--- src/rtl/filter_sel_sequencer.sv ---
// filter_sel_sequencer: click-free mode switching in front of a selectable FIR smoother.
// A mode change fades the output gain to zero, switches filt_sel, lets the filter's
// delay line flush, then fades the gain back up. The filter output is scaled by the
// current ramp gain on every sample strobe.
// Optional build macro SEL_RETARGET_EN: requests are always accepted, and a request
// that arrives mid-sequence retargets the switch in progress.
module filter_sel_sequencer #(
  parameter int         BIT_WIDTH     = 24,
  parameter int         GAIN_BITS     = 6,
  parameter int         FLUSH_SAMPLES = 16,
  parameter logic [2:0] RESET_SEL     = 3'b000
) (
  input  logic                        clk,
  input  logic                        reset_n,
  input  logic                        sample_en,
  input  logic [2:0]                  sel_req,
  input  logic                        sel_req_valid,
  output logic                        sel_req_ready,
  output logic [2:0]                  filt_sel,
  input  logic signed [BIT_WIDTH-1:0] filt_q,
  output logic signed [BIT_WIDTH-1:0] audio_out,
  output logic                        audio_out_valid,
  output logic                        busy
);

  localparam int GW  = GAIN_BITS + 1;                    // gain spans 0..2^GAIN_BITS
  localparam int FCW = $clog2(FLUSH_SAMPLES + 1);
  localparam int PW  = BIT_WIDTH + GAIN_BITS + 2;        // product width incl. sign headroom

  localparam logic [GW-1:0]  GMAX       = {1'b1, {GAIN_BITS{1'b0}}};
  localparam logic [GW-1:0]  GMAX_M1    = {1'b0, {GAIN_BITS{1'b1}}};
  localparam logic [GW-1:0]  GAIN_ONE   = GW'(1);
  localparam logic [FCW-1:0] FLUSH_LOAD = FCW'(FLUSH_SAMPLES);
  localparam logic [FCW-1:0] FLUSH_ONE  = FCW'(1);

  typedef enum logic [1:0] {
    IDLE     = 2'd0,
    FADE_OUT = 2'd1,
    FLUSH    = 2'd2,
    FADE_IN  = 2'd3
  } state_t;

  state_t                 state_q, state_d;
  logic [GW-1:0]          gain_q, gain_d;
  logic [FCW-1:0]         flush_cnt_q, flush_cnt_d;
  logic [2:0]             pending_q, pending_d;
  logic [2:0]             filt_sel_q, filt_sel_d;
  logic signed [BIT_WIDTH-1:0] audio_q;
  logic                   audio_valid_q;
  logic                   req_fire;

  // Gain is zero-extended so it always multiplies as a positive value; the slice
  // [GAIN_BITS +: BIT_WIDTH] is the arithmetic (floor) shift right by GAIN_BITS.
  logic signed [PW-1:0]        product_full;
  logic signed [BIT_WIDTH-1:0] scaled;
  logic                        unused_product_bits;

  assign product_full = PW'(filt_q) * PW'($signed({1'b0, gain_q}));
  assign scaled       = product_full[GAIN_BITS +: BIT_WIDTH];
  assign unused_product_bits = ^{product_full[PW-1:GAIN_BITS+BIT_WIDTH],
                                 product_full[GAIN_BITS-1:0]};

`ifdef SEL_RETARGET_EN
  assign sel_req_ready = 1'b1;
`else
  assign sel_req_ready = (state_q == IDLE);
`endif
  assign req_fire        = sel_req_valid && sel_req_ready;
  assign busy            = (state_q != IDLE);
  assign filt_sel        = filt_sel_q;
  assign audio_out       = audio_q;
  assign audio_out_valid = audio_valid_q;

  // Sequencer state, gain ramp, flush counter and mode registers.
  always_ff @(posedge clk or negedge reset_n) begin
    if (!reset_n) begin
      state_q     <= IDLE;
      gain_q      <= GMAX;
      flush_cnt_q <= '0;
      pending_q   <= '0;
      filt_sel_q  <= RESET_SEL;
    end else begin
      state_q     <= state_d;
      gain_q      <= gain_d;
      flush_cnt_q <= flush_cnt_d;
      pending_q   <= pending_d;
      filt_sel_q  <= filt_sel_d;
    end
  end

  // Next-state logic: ramps advance only on sample strobes, requests act on acceptance.
  always_comb begin
    state_d     = state_q;
    gain_d      = gain_q;
    flush_cnt_d = flush_cnt_q;
    pending_d   = pending_q;
    filt_sel_d  = filt_sel_q;
    case (state_q)
      IDLE: begin
        if (req_fire && (sel_req != filt_sel_q)) begin
          pending_d = sel_req;
          state_d   = FADE_OUT;
        end
      end
      FADE_OUT: begin
`ifdef SEL_RETARGET_EN
        if (req_fire) pending_d = sel_req;
`endif
        if (sample_en) begin
          // gain_q can be 0 only after a retarget from the start of FADE_IN
          if (gain_q <= GAIN_ONE) begin
            gain_d      = '0;
            filt_sel_d  = pending_d;
            flush_cnt_d = FLUSH_LOAD;
            state_d     = FLUSH;
          end else begin
            gain_d = gain_q - GAIN_ONE;
          end
        end
      end
      FLUSH: begin
        if (sample_en) begin
          if (flush_cnt_q <= FLUSH_ONE) begin
            flush_cnt_d = '0;
            state_d     = FADE_IN;
          end else begin
            flush_cnt_d = flush_cnt_q - FLUSH_ONE;
          end
        end
`ifdef SEL_RETARGET_EN
        if (req_fire) begin
          filt_sel_d  = sel_req;
          pending_d   = sel_req;
          flush_cnt_d = FLUSH_LOAD;
          state_d     = FLUSH;
        end
`endif
      end
      FADE_IN: begin
        if (sample_en) begin
          if (gain_q >= GMAX_M1) begin
            gain_d  = GMAX;
            state_d = IDLE;
          end else begin
            gain_d = gain_q + GAIN_ONE;
          end
        end
`ifdef SEL_RETARGET_EN
        if (req_fire && (sel_req != filt_sel_q)) begin
          pending_d = sel_req;
          state_d   = FADE_OUT;
        end
`endif
      end
      default: state_d = IDLE;
    endcase
  end

  // Output datapath: scale with the pre-update gain, valid one clk after the strobe.
  always_ff @(posedge clk or negedge reset_n) begin
    if (!reset_n) begin
      audio_q       <= '0;
      audio_valid_q <= 1'b0;
    end else begin
      audio_valid_q <= sample_en;
      if (sample_en) audio_q <= scaled;
    end
  end

endmodule

--- config.mk ---
export PLATFORM = ihp-sg13g2
export DESIGN_NAME = filter_sel_sequencer
export DESIGN_NICKNAME = d
export VERILOG_FILES = /design/src/rtl/filter_sel_sequencer.sv
export SDC_FILE = /design/constraint.sdc
export NUM_CORES = 1
export LEC_CHECK = 0
export BUFFER_PORTS_ARGS = -buffer_cell sg13g2_buf_2
export CAP_MARGIN = 5
export CORE_MARGIN = 20
export CORE_UTILIZATION = 60
export DETAILED_ROUTE_END_ITERATION = 8
export PLACE_DENSITY = 0.78
export SYNTH_ARGS = -nofsm -noshare
export SYNTH_HDL_FRONTEND = slang
export SYNTH_SLANG_ARGS = --single-unit
--- constraint.sdc ---
create_clock -name clk -period 8.43 [get_ports clk]
set_clock_uncertainty 0.1 [all_clocks]
set_input_delay 1.2645 -clock clk [delete_from_list [all_inputs] [get_ports clk]]
set_output_delay 1.2645 -clock clk [all_outputs]
set_load 0.005 [all_outputs]
=== After elaboration in Yosys (flattened, before gate mapping) ===
Cells that the tools add are included.

* Multiply operators: 1
* Muxes and demuxes: 18
* Equal/unequal tests: 11
* $lt $le $gt $ge: 3
* $add $sub $neg: 3
* Reductions and logical operators: 11

{| class="wikitable"
|+ Operators with widths
! operator !! count
|-
| multiplier 24 x 8 -> 30 bit || 1
|-
| 2-to-1 mux 7 bit || 4
|-
| 2-to-1 mux 5 bit || 4
|-
| 2-to-1 mux 2 bit || 7
|-
| case mux 7 bit (2 select lines) || 1
|-
| inequality test 2 bit (second input constant) || 6
|-
| case mux 5 bit (2 select lines) || 1
|-
| case mux 2 bit (4 select lines) || 1
|-
| adder 7 x 1 -> 7 bit (second input constant) || 1
|-
| >= comparator 7 x 6 -> 1 bit (second input constant) || 1
|-
| <= comparator 7 x 1 -> 1 bit (second input constant) || 1
|-
| AND reduction 7 bit || 1
|-
| subtractor 7 x 1 -> 7 bit (second input constant) || 1
|-
| AND reduction 3 bit || 2
|-
| nonzero test 2 bit || 3
|-
| <= comparator 5 x 1 -> 1 bit (second input constant) || 1
|-
| subtractor 5 x 1 -> 5 bit (second input constant) || 1
|-
| equality test 2 bit (second input constant) || 2
|-
| AND reduction 4 bit || 1
|-
| inequality test 3 bit || 1
|-
| equality test 2 x 1 -> 1 bit (second input constant) || 1
|-
| logical AND 1 bit || 2
|-
| logical NOT 2 bit || 1
|-
| inequality test 2 x 1 -> 1 bit (second input constant) || 1
|-
| AND reduction 2 bit || 1
|}

* Logic and storage cells: 54
* Register bits: 45
* Output and inout port bits: 30
* Bits of input ports: 31

=== Longest topological paths before layout ===
Gate-level depths: netlist of run 1.

* Depth in word-level cells: 5
* Mapped depth: 25
* Mapped depth without buffers: 17

=== Least setup slack after synthesis of run 1 ===
No wires, ideal clock.

* Path kind: input -> register
* Start point: in filt_q[1]
* End point: reg audio_q[14] (netlist: audio_out[14])
* Path buffers: 7
* Required time: 8207 ps
* Stages on the path: 24
* Data arrival time: 3979 ps
* Path slack: 4228 ps
* Setup time: 123 ps
* Cell sequence: buf_8 > nor2b_1 > buf_1 > mux2_1 > a22oi_1 > xor2_1 > nand4_1 > nand4_1 > buf_2 > mux2_1 > nor4_2 > a221oi_1 > buf_4 > a221oi_1 > buf_4 > a22oi_1 > buf_4 > a221oi_1 > or2_1 > buf_2 > a21o_1 > nand4_1 > xnor2_1 > a21oi_1

* Longest elaborated chain between the ends: 1

{| class="wikitable"
|+ Ends and longest elaborated chain
! element !! RTL line !! RTL
|-
| start, declared || 20 || <nowiki>input logic signed [BIT_WIDTH-1:0] filt_q,</nowiki>
|-
| multiplier 24 x 8 -> 30 bit || 58 || <nowiki>assign product_full = PW'(filt_q) * PW'($signed({1'b0, gain_q}));</nowiki>
|-
| end signal, assigned || 166 || <nowiki>if (sample_en) audio_q <= scaled;</nowiki>
|-
| end, declared || 48 || <nowiki>logic signed [BIT_WIDTH-1:0] audio_q;</nowiki>
|}

Every way passes these cells.
A chain may end at the register's enable or synchronous reset.

=== Final worst setup path of run 1 ===
* Start point: in filt_q[3]
* End point: reg audio_q[22] (netlist: audio_out[22])

Same word-level chain as after synthesis.

==> results of run 1 <==
flip-flops by register name, summed over array words and instances, names as in the netlist:
| register | count |
|---|---|
| audio_out | 24 |
| flush_cnt_q | 5 |
| audio_out_valid | 1 |
| gain_q | 7 |
| state_q | 2 |
| pending_q | 3 |
| filt_sel | 3 |
cell usage in the layout (no fill, tap or decap), types with 44 or more instances in the layout:
cell,n
a21oi_1,98
nand3_1,44
o21ai_1,151
dfrbpq_1,45
and2_1,64
nor2_1,128
a22oi_1,56
nor3_1,45
buf_2,60
nand2_1,225
xor2_1,67
buf_1,106
or2_1,46
xnor2_1,180
nand2b_1,74
cell families after synthesis:
logic type	count (synthesis)	synth area share, %
muxes	39	3.80
xor gates and xnor gates	247	19.2
buffers and inverters	226	12.5
DFF	45	11.8
and+or+nand+nor	725	32.9
AOI/OAI and AO/OA	365	19.7
through the flow:
step | cell area, sq um | hold slack [ns] | utilization [%] | instances
floorplan | 18600 | 0.175 | - | 1647
global placement | 17800 | 0.179 | 59.7 | 1626
detailed placement | 17800 | 0.184 | 59.7 | 1626
CTS | 18100 | 0.193 | 60.5 | 1638
global route | 18100 | 0.202 | 60.5 | 1638
finish | 18100 | 0.191 | 60.5 | 1638
layer usage:
metal | part of all wire (%) | track usage [%]
Metal2 | 51 | 24.6
Metal3 | 45 | 16.1
Metal4 | 4.1 | 0.159
Metal5 | 0.028 | 0
worst min-delay path, stage by stage, from the launching register on:
cell and delay, ns:
dfrbpq_1 0.18, nand2_1 0.04, o21ai_1 0.04
area by class of cell:
class / count / area (sq um)
clock buffer: 9 / 212
clock inverter: 3 / 16.3
fill: 1740 / 11800
inverter: 39 / 214
multi-input combinational: 1376 / 14100
sequential: 45 / 2200
timing repair buffer: 166 / 1310
path summary, 6_finish.rpt:
kind                                  end  slack (ns)  cells after the start
setup / recovery            audio_out[22]        3.53                     20
hold / removal              audio_out[11]        0.19                      2
setup reg to reg            audio_out[22]        4.24                     19
hold reg to reg             audio_out[11]        0.19                      2
max in group asynchronous     filt_sel[0]        6.27                      4
min in group asynchronous  flush_cnt_q[1]        1.18                      1
==> out/metrics.yaml, run 1 <==
synth:
  synth_common_cells: "nand2_1, xnor2_1, o21ai_1"
  synth_top_area_cell: "xnor2_1"
  synthTopCellsByArea: "xnor2_1, dfrbpq_1, nand2_1"
  avgSynthCellArea_sq_um: 11.3
  ys_warn_count: 1
  synth_cell_types: 36
  syn_inst: 1647
  yosys.area.top_type_share_pct: 14.0
  synth_seq_cells: 45
  ys_seq_area_share_pct: 11.8
  syn-num-nets: 1678
  ys.flop_type: "dfrbpq_1"
  syn-cell-area_sq_um: 18600
  synth.most_common_cell: "nand2_1"
cts:
  ctsLongestPathBuffers: 2
  clkTransAtPathRegs_ns: 0.03
  hold_buffers: 0
  postCtsResizedCells: 0
  clkSinkCount: 45
  cts_tree: "done"
  clk_latency_ns: 0.17
  cts_setup_buffers: 0
  clockRootBuffer: "buf_8"
  numCtsBuffers: 9
  cts-htree-levels: 3
sta:
  slew_violations: 0
  fmaxAchievable_ghz: 0.204
  fin_crit_sh_pct: 58.1
  worst_slack_ns: 3.53
  layout_min_cycle_time_ns: 4.90
  setup-violations-final: 0
  slew_headroom_pct: 84.5
  fin_tns_setup_ns: 0
  drv_fanout: 0
  finalHoldViolations: 0
  worst_slew_pin_slew_ns: 0.389
  rsz0062_at_grt: "false"
detailed_routing:
  detailedRoute.firstIterationViolations: 614
  viasPerCell: 6.39
  dr_wl_metal4_mm: 1.45
  drt-total-wl_mm: 35.8
  vias: 10466
  postRouteAntennaNets: 0
  routedWlPerCell_um: 21.9
  drc: 0
  dr.pass1.iters: 5
  metal2_length_mm: 18.3
  wl_metal3_mm: 16.1
worst_setup_path:
  crit_fanout: 8
  max_stage_delay_ns: 0.37
  cp_slowest_cell: "a221oi_1"
  path_delay_family: "compound AO/OA/AOI/OAI gates"
  required_ns: 8.38
  worst_setup_path_start_kind: "input pin"
  path_cells: "buf_2 -> buf_1 -> buf_1 -> a22oi_1 -> o21ai_1 -> xor2_1 -> nand3_1 -> nand4_1 -> nand4_1 -> mux2_1 -> nor4_2 -> a221oi_1 -> a221oi_1 -> a22oi_1 -> a221oi_1 -> nor4_1 -> or2_1 -> a21oi_1 -> xnor2_1 -> mux2_1"
  crit_start: "filt_q[3]"
  setup.worst_path.end_class: "flop"
  worst-path-buf-inv: 3
  critPathArrivalTime_ns: 4.85
  r2r_start: "gain_q[3]"
  path_class: "input pin to flop"
  crit_top_cell: "a221oi_1"
layout:
  syn2layout_area_growth_pct: -3.03
  num_antenna_cells: 0
  layout.nets: 1668
  layout-drive-gt1-share_pct: 5.07
global_routing:
  grtUsageTotal_pct: 9.98
  grt_pass1_wl_mm: 58.8
  antenna_found_initial: 0
  grt_max_degree: 9
  grt_pass1_vias: 10002
  grt_overflow: 0
floorplanning:
  row_count: 45
  io_pins: 61
  die_area_sq_um: 46800
  fp.coreArea_sq_um: 29900
  initial_core_util_pct: 62.4
  fp.dieH_um: 216
  die_x_um: 216
  tap_cells: 0
place:
  gp_congestion: 0.535
  portBuffers: 60
  preCtsSetupSlack_ns: 3.37
  hpwlAfterDp_mm: 29.9
min_path:
  hp-start: "audio_out[11]"
  hold_class: "flop to flop"
job:
  maxCapViolCount: 0
status:
  status: "finished, final reports clean"
Power of run 1 is not shown: default switching activity piles up to over one toggle a cycle in this logic, so the estimate is an artifact.
==> inputs of run 2 (changes only) <==
Settings changed: CORE_UTILIZATION 60 to 59, PLACE_DENSITY 0.78 to 0.8.
Clock period 8.43 ns to 4.28 ns, I/O delays scaled along.
==> run 2 against run 1 <==
  * Core utilization is 1.7 points lower
  * Register-to-register slack lost 3.8 ns
  * Critical path type unchanged
  * Count of clock-buffer cells in the layout is the same
  * Via count is 1.6% higher
  * First-iteration DRC count grew 2.4%
  * Sequential share of layout area about the same
==> out/metrics.yaml, run 2 (synthesis gave the netlist of run 1 again) <==
status:
  status: "finished, final reports clean"  # unchanged
worst_setup_path:
  r2r_start: "gain_q[4]"  # was gain_q[3]
  r2r_slack_ns: 0.49  # was 4.24 ns
  critPathArrivalTime_ns: 3.95  # was 4.85 ns
  crit_fanout: 8  # unchanged
  worst_setup_path_start_kind: "input pin"  # unchanged
  path_cells: "buf_2 -> buf_1 -> buf_1 -> a22oi_1 -> o21ai_1 -> xnor2_1 -> xnor2_1 -> xnor2_1 -> nor4_1 -> a21o_1 -> a22oi_1 -> a221oi_1 -> a221oi_1 -> a22oi_1 -> a221oi_1 -> o21ai_1 -> a21oi_2 -> o21ai_1 -> a21o_1 -> nand4_1"  # was buf_2 -> buf_1 -> buf_1 -> a22oi_1 -> o21ai_1 -> xor2_1 -> nand3_1 -> nand4_1 -> nand4_1 -> mux2_1 -> nor4_2 -> a221oi_1 -> a221oi_1 -> a22oi_1 -> a221oi_1 -> nor4_1 -> or2_1 -> a21oi_1 -> xnor2_1 -> mux2_1
  path_class: "input pin to flop"  # unchanged
  r2r_end: "audio_out[20]"  # was audio_out[22]
  setup.worst_path.end_class: "flop"  # unchanged
  required_ns: 4.22  # was 8.38 ns
  r2r_cells: 18  # was 19
  max_stage_delay_ns: 0.33  # was 0.37 ns
  cp_slowest_cell: "a221oi_1"  # unchanged
sta:
  finalHoldViolations: 0  # unchanged
  layout_min_cycle_time_ns: 4.02
  fin_crit_sh_pct: 93.8
  rsz0062_at_grt: "false"  # unchanged
  drv_fanout: 0  # unchanged
  fmaxAchievable_ghz: 0.249
  worst_slew_pin_slew_ns: 0.383  # was 0.389 ns
  slew_headroom_pct: 84.7  # was 84.5%
  setup-violations-final: 0  # unchanged
  fin_tns_setup_ns: 0  # unchanged
  slew_violations: 0  # unchanged
detailed_routing:
  viasPerCell: 6.47  # was 6.39
  dr.pass1.iters: 5  # unchanged
  metal2_length_mm: 18.0  # was 18.3 mm
  wl_metal3_mm: 16.1  # about the same
  routedWlPerCell_um: 22.0  # was 21.9 um
  drt-total-wl_mm: 36.1  # was 35.8 mm
  drc: 0  # unchanged
  postRouteAntennaNets: 0  # unchanged
  dr_wl_metal4_mm: 1.92  # was 1.45 mm
  detailedRoute.firstIterationViolations: 629  # was 614
  vias: 10635  # was 10.5k
global_routing:
  grt_overflow: 0  # unchanged
  grt_pass1_wl_mm: 58.4  # was 58.8 mm
  antenna_found_initial: 0  # unchanged
  grtUsageTotal_pct: 9.81  # was 9.98%
  grt_max_degree: 9  # unchanged
  grt_pass1_vias: 10049  # about the same
cts:
  clk_latency_ns: 0.17  # about the same
  cts_setup_buffers: 0  # unchanged
  hold_buffers: 0  # unchanged
  clkTransAtPathRegs_ns: 0.03  # about the same
  clkSinkCount: 45  # unchanged
  cts-htree-levels: 3  # unchanged
  numCtsBuffers: 9  # unchanged
  clockRootBuffer: "buf_8"  # unchanged
  postCtsResizedCells: 0  # unchanged
  ctsLongestPathBuffers: 2  # unchanged
  cts_tree: "done"  # unchanged
floorplanning:
  tap_cells: 0  # unchanged
  fp.dieH_um: 218  # was 216 um
  die_x_um: 218  # was 216 um
  initial_core_util_pct: 60.5  # was 62.4%
  fp.coreArea_sq_um: 30800  # was 29900 sq um
  io_pins: 61  # unchanged
  row_count: 46  # was 45
  die_area_sq_um: 47400  # was 46800 sq um
place:
  gp_congestion: 0.516  # was 0.535
  hpwlAfterDp_mm: 30.4  # was 29.9 mm
  portBuffers: 60  # unchanged
min_path:
  hold_class: "flop to flop"  # unchanged
  hold_depth: 2  # unchanged
  hold_end: "audio_out[21]"  # was audio_out[11]
  hp-start: "audio_out[21]"  # was audio_out[11]
layout:
  layout-drive-gt1-share_pct: 5.17  # was 5.07%
  layout.nets: 1673  # was 1668
  num_antenna_cells: 0  # unchanged
  largest_reg_flops: 24  # unchanged
  final_cell_mix: "nand2_1, xnor2_1, o21ai_1, nor2_1, buf_1"  # unchanged
  mostFrequentLayoutCell: "nand2_1"  # unchanged
  syn2layout_area_growth_pct: -2.81  # was -3.03%
job:
  maxCapViolCount: 0  # unchanged
run 2: cell types whose count changed in the layout (fill, tap and decap cells not counted):
cell   before  now
buf_1     106  109
buf_2      60   62
run 2: worst max-delay path, delay by kind of cell:
kind | cells | cell delay [ns]
AOI/OAI and AO/OA | 12 | 2.05
xor gates and xnor gates | 3 | 0.55
buffers and inverters | 3 | 0.39
and+or+nand+nor | 2 | 0.32
run 2: area by class of cell:
| cell class | instances | area (sq um) |
|---|---|---|
| Timing Repair Buffer | 171 | 1350 |
| Clock buffer | 9 | 212 |
| Sequential cell | 45 | 2200 |
| Clock inverter | 3 | 16.3 |
| Fill cell | 1819 | 12700 |
| Inverter | 39 | 214 |
| Multi-Input combinational cell | 1376 | 14100 |
run 2: per-layer routing:
layer	vias up	share of wire [%]	GRT usage, %
Metal5	-	0.17	0
Metal4	9	5.3	0.0278
Metal3	375	45	16.0
Metal2	4778	50	24.1
Metal1	5473	-	-
run 2: how the worst max path moves through the flow:
stage,end,from,slack (ns),cells after the start
detailed placement,audio_out[20],filt_q[1],0.16,20
floorplan,audio_out[14],filt_q[1],0.70,24
finish,audio_out[20],filt_q[1],0.26,20
CTS,audio_out[20],filt_q[1],0.35,20
global placement,audio_out[20],filt_q[1],0.31,20
global route,audio_out[20],filt_q[1],0.03,20
run 2: metrics by stage:
| stage | utilization, % | area [sq um] | setup WS, ns | hold slack (ns) | std cells |
|---|---|---|---|---|---|
| final | 58.8 | 18100 | 0.264 | 0.191 | 1643 |
| after floorplan | - | 18600 | 0.701 | 0.175 | 1647 |
| after detailed placement | 58.1 | 17900 | 0.165 | 0.183 | 1631 |
| after global placement | 58.1 | 17900 | 0.314 | 0.181 | 1631 |
| after global routing | 58.8 | 18100 | 0.0252 | 0.212 | 1643 |
| after CTS | 58.8 | 18100 | 0.349 | 0.192 | 1643 |
Power of run 2 is left out for the same reason.
==> inputs of run 3 (changes only) <==
Settings changed: MAX_ROUTING_LAYER from default to Metal4.
==> run 3 against run 2 <==
  * Worst hold slack better by 0.0014 ns
  * Via count down 0.28%
  * Die area unchanged
  * Setup slack better by 0.020 ns
  * Cell area unchanged
  * Fmax up 0.49%
  * Non-clock buffer count unchanged
  * Critical path depth unchanged
  * Sequential share of layout area unchanged
  * Critical path type unchanged
==> out/metrics.yaml, run 3 (synthesis gave the netlist of run 1 again) <==
status:
  status: "finished, final reports clean"  # unchanged
cts:
  hold_buffers: 0  # unchanged
  cts_tree: "done"  # unchanged
  clk_latency_ns: 0.17  # about the same
  clkSinkCount: 45  # unchanged
  numCtsBuffers: 9  # unchanged
  cts_setup_buffers: 0  # unchanged
  cts-htree-levels: 3  # unchanged
  clockRootBuffer: "buf_8"  # unchanged
  ctsLongestPathBuffers: 2  # unchanged
  clkTransAtPathRegs_ns: 0.03  # about the same
  postCtsResizedCells: 0  # unchanged
floorplanning:
  tap_cells: 0  # unchanged
  die_x_um: 218  # unchanged
  row_count: 46  # unchanged
  io_pins: 61  # unchanged
  initial_core_util_pct: 60.5  # unchanged
  fp.dieH_um: 218  # unchanged
  die_area_sq_um: 47400  # unchanged
  fp.coreArea_sq_um: 30800  # unchanged
sta:
  finalHoldViolations: 0  # unchanged
  rsz0062_at_grt: "false"  # unchanged
  fin_crit_sh_pct: 93.4  # was 93.8%
  layout_min_cycle_time_ns: 4.00  # was 4.02 ns
  drv_fanout: 0  # unchanged
  slew_violations: 0  # unchanged
  fin_tns_setup_ns: 0  # unchanged
  setup-violations-final: 0  # unchanged
  worst_slew_pin_slew_ns: 0.388  # was 0.383 ns
  slew_headroom_pct: 84.5  # was 84.7%
  hold_ws_ns: 0.192  # was 0.191 ns
  fmaxAchievable_ghz: 0.250  # was 0.249 GHz
  worst_slack_ns: 0.284  # was 0.264 ns
detailed_routing:
  drc: 0  # unchanged
  detailedRoute.firstIterationViolations: 616  # was 629
  routedWlPerCell_um: 22.0  # about the same
  postRouteAntennaNets: 0  # unchanged
  dr_wl_metal4_mm: 2.10  # was 1.92 mm
  viasPerCell: 6.45  # was 6.47
  dr.pass1.iters: 5  # unchanged
  vias: 10605  # about the same
  top_layer: "Metal4"  # was Metal5
  drt-total-wl_mm: 36.1  # about the same
  metal2_length_mm: 17.8  # was 18.0 mm
  wl_metal3_mm: 16.2  # was 16.1 mm
layout:
  final_cell_mix: "nand2_1, xnor2_1, o21ai_1, nor2_1, buf_1"  # unchanged
  layout-drive-gt1-share_pct: 5.17  # unchanged
  num_antenna_cells: 0  # unchanged
  layout.nets: 1673  # unchanged
  mostFrequentLayoutCell: "nand2_1"  # unchanged
  seq_area_sq_um: 2200  # unchanged
  fin_util_pct: 58.8  # unchanged
  fillers: 1819  # unchanged
  multi_input_area_sq_um: 14100  # unchanged
  largest_reg_flops: 24  # unchanged
  syn2layout_area_growth_pct: -2.81  # unchanged
worst_setup_path:
  cp_slowest_cell: "a221oi_1"  # unchanged
  max_stage_delay_ns: 0.33  # about the same
  required_ns: 4.22  # about the same
  setup.worst_path.end_class: "flop"  # unchanged
  crit_fanout: 8  # unchanged
  r2r_end: "audio_out[20]"  # unchanged
  worst_setup_path_start_kind: "input pin"  # unchanged
  r2r_cells: 18  # unchanged
  r2r_slack_ns: 0.50  # was 0.49 ns
  path_class: "input pin to flop"  # unchanged
  crit_end: "audio_out[20]"  # unchanged
  crit_start: "filt_q[1]"  # unchanged
  r2r_start: "gain_q[4]"  # unchanged
  critPathArrivalTime_ns: 3.94  # was 3.95 ns
  path_cells: "buf_2 -> buf_1 -> buf_1 -> a22oi_1 -> o21ai_1 -> xnor2_1 -> xnor2_1 -> xnor2_1 -> nor4_1 -> a21o_1 -> a22oi_1 -> a221oi_1 -> a221oi_1 -> a22oi_1 -> a221oi_1 -> o21ai_1 -> a21oi_2 -> o21ai_1 -> a21o_1 -> nand4_1"  # unchanged
global_routing:
  grt_overflow: 0  # unchanged
  antenna_found_initial: 0  # unchanged
  grt_pass1_vias: 10075  # was 10.0k
  grt_max_degree: 9  # unchanged
  grt_pass1_wl_mm: 58.5  # was 58.4 mm
  grtUsageTotal_pct: 13.6  # was 9.81%
place:
  hpwlAfterDp_mm: 30.4  # unchanged
  preCtsSetupSlack_ns: 0.165  # unchanged
  portBuffers: 60  # unchanged
  gp_congestion: 0.640  # was 0.516
min_path:
  hold_class: "flop to flop"  # unchanged
job:
  maxCapViolCount: 0  # unchanged
-- run 3: how the worst min path moves through the flow --
stage / startpoint / end / cells past startpoint
6_report: audio_out[21] / audio_out[21] / 2
5_1_grt: audio_out[3] / audio_out[3] / 2
4_1_cts: audio_out[21] / audio_out[21] / 2
3_5_place_dp: audio_out[21] / audio_out[21] / 2
3_3_place_gp: audio_out[11] / audio_out[11] / 2
2_1_floorplan: audio_out[11] / audio_out[11] / 2
-- run 3: final cells by class --
| cell class | count | share of cell area (%) |
|---|---|---|
| multi-input cells | 1376 | 77.9 |
| flip-flops and latches | 45 | 12.2 |
| repair buffers | 171 | 7.47 |
| inverters | 39 | 1.18 |
| clock buffers | 9 | 1.17 |
| clock inverters | 3 | 0.0902 |
-- run 3: routing by layer --
metal   GRT usage, %  vias up
Metal1             -     5470
Metal2          24.2     4742
Metal3          16.0      393
Metal4        0.0278        0
Metal5             -        -
-- run 3: metrics by stage --
step | std cells | cell area [sq um]
finish | 1643 | 18100
global placement | 1631 | 17900
CTS | 1643 | 18100
detailed placement | 1631 | 17900
global route | 1643 | 18100
floorplan | 1647 | 18600
-- run 3: worst max-delay path: cells and delay by family --
family | cells | cell delay (ns)
AOI/OAI and AO/OA | 12 | 2.04
buffers and inverters | 3 | 0.39
and+or+nand+nor | 2 | 0.32
xor gates and xnor gates | 3 | 0.54
Power of run 3 is left out for the same reason.
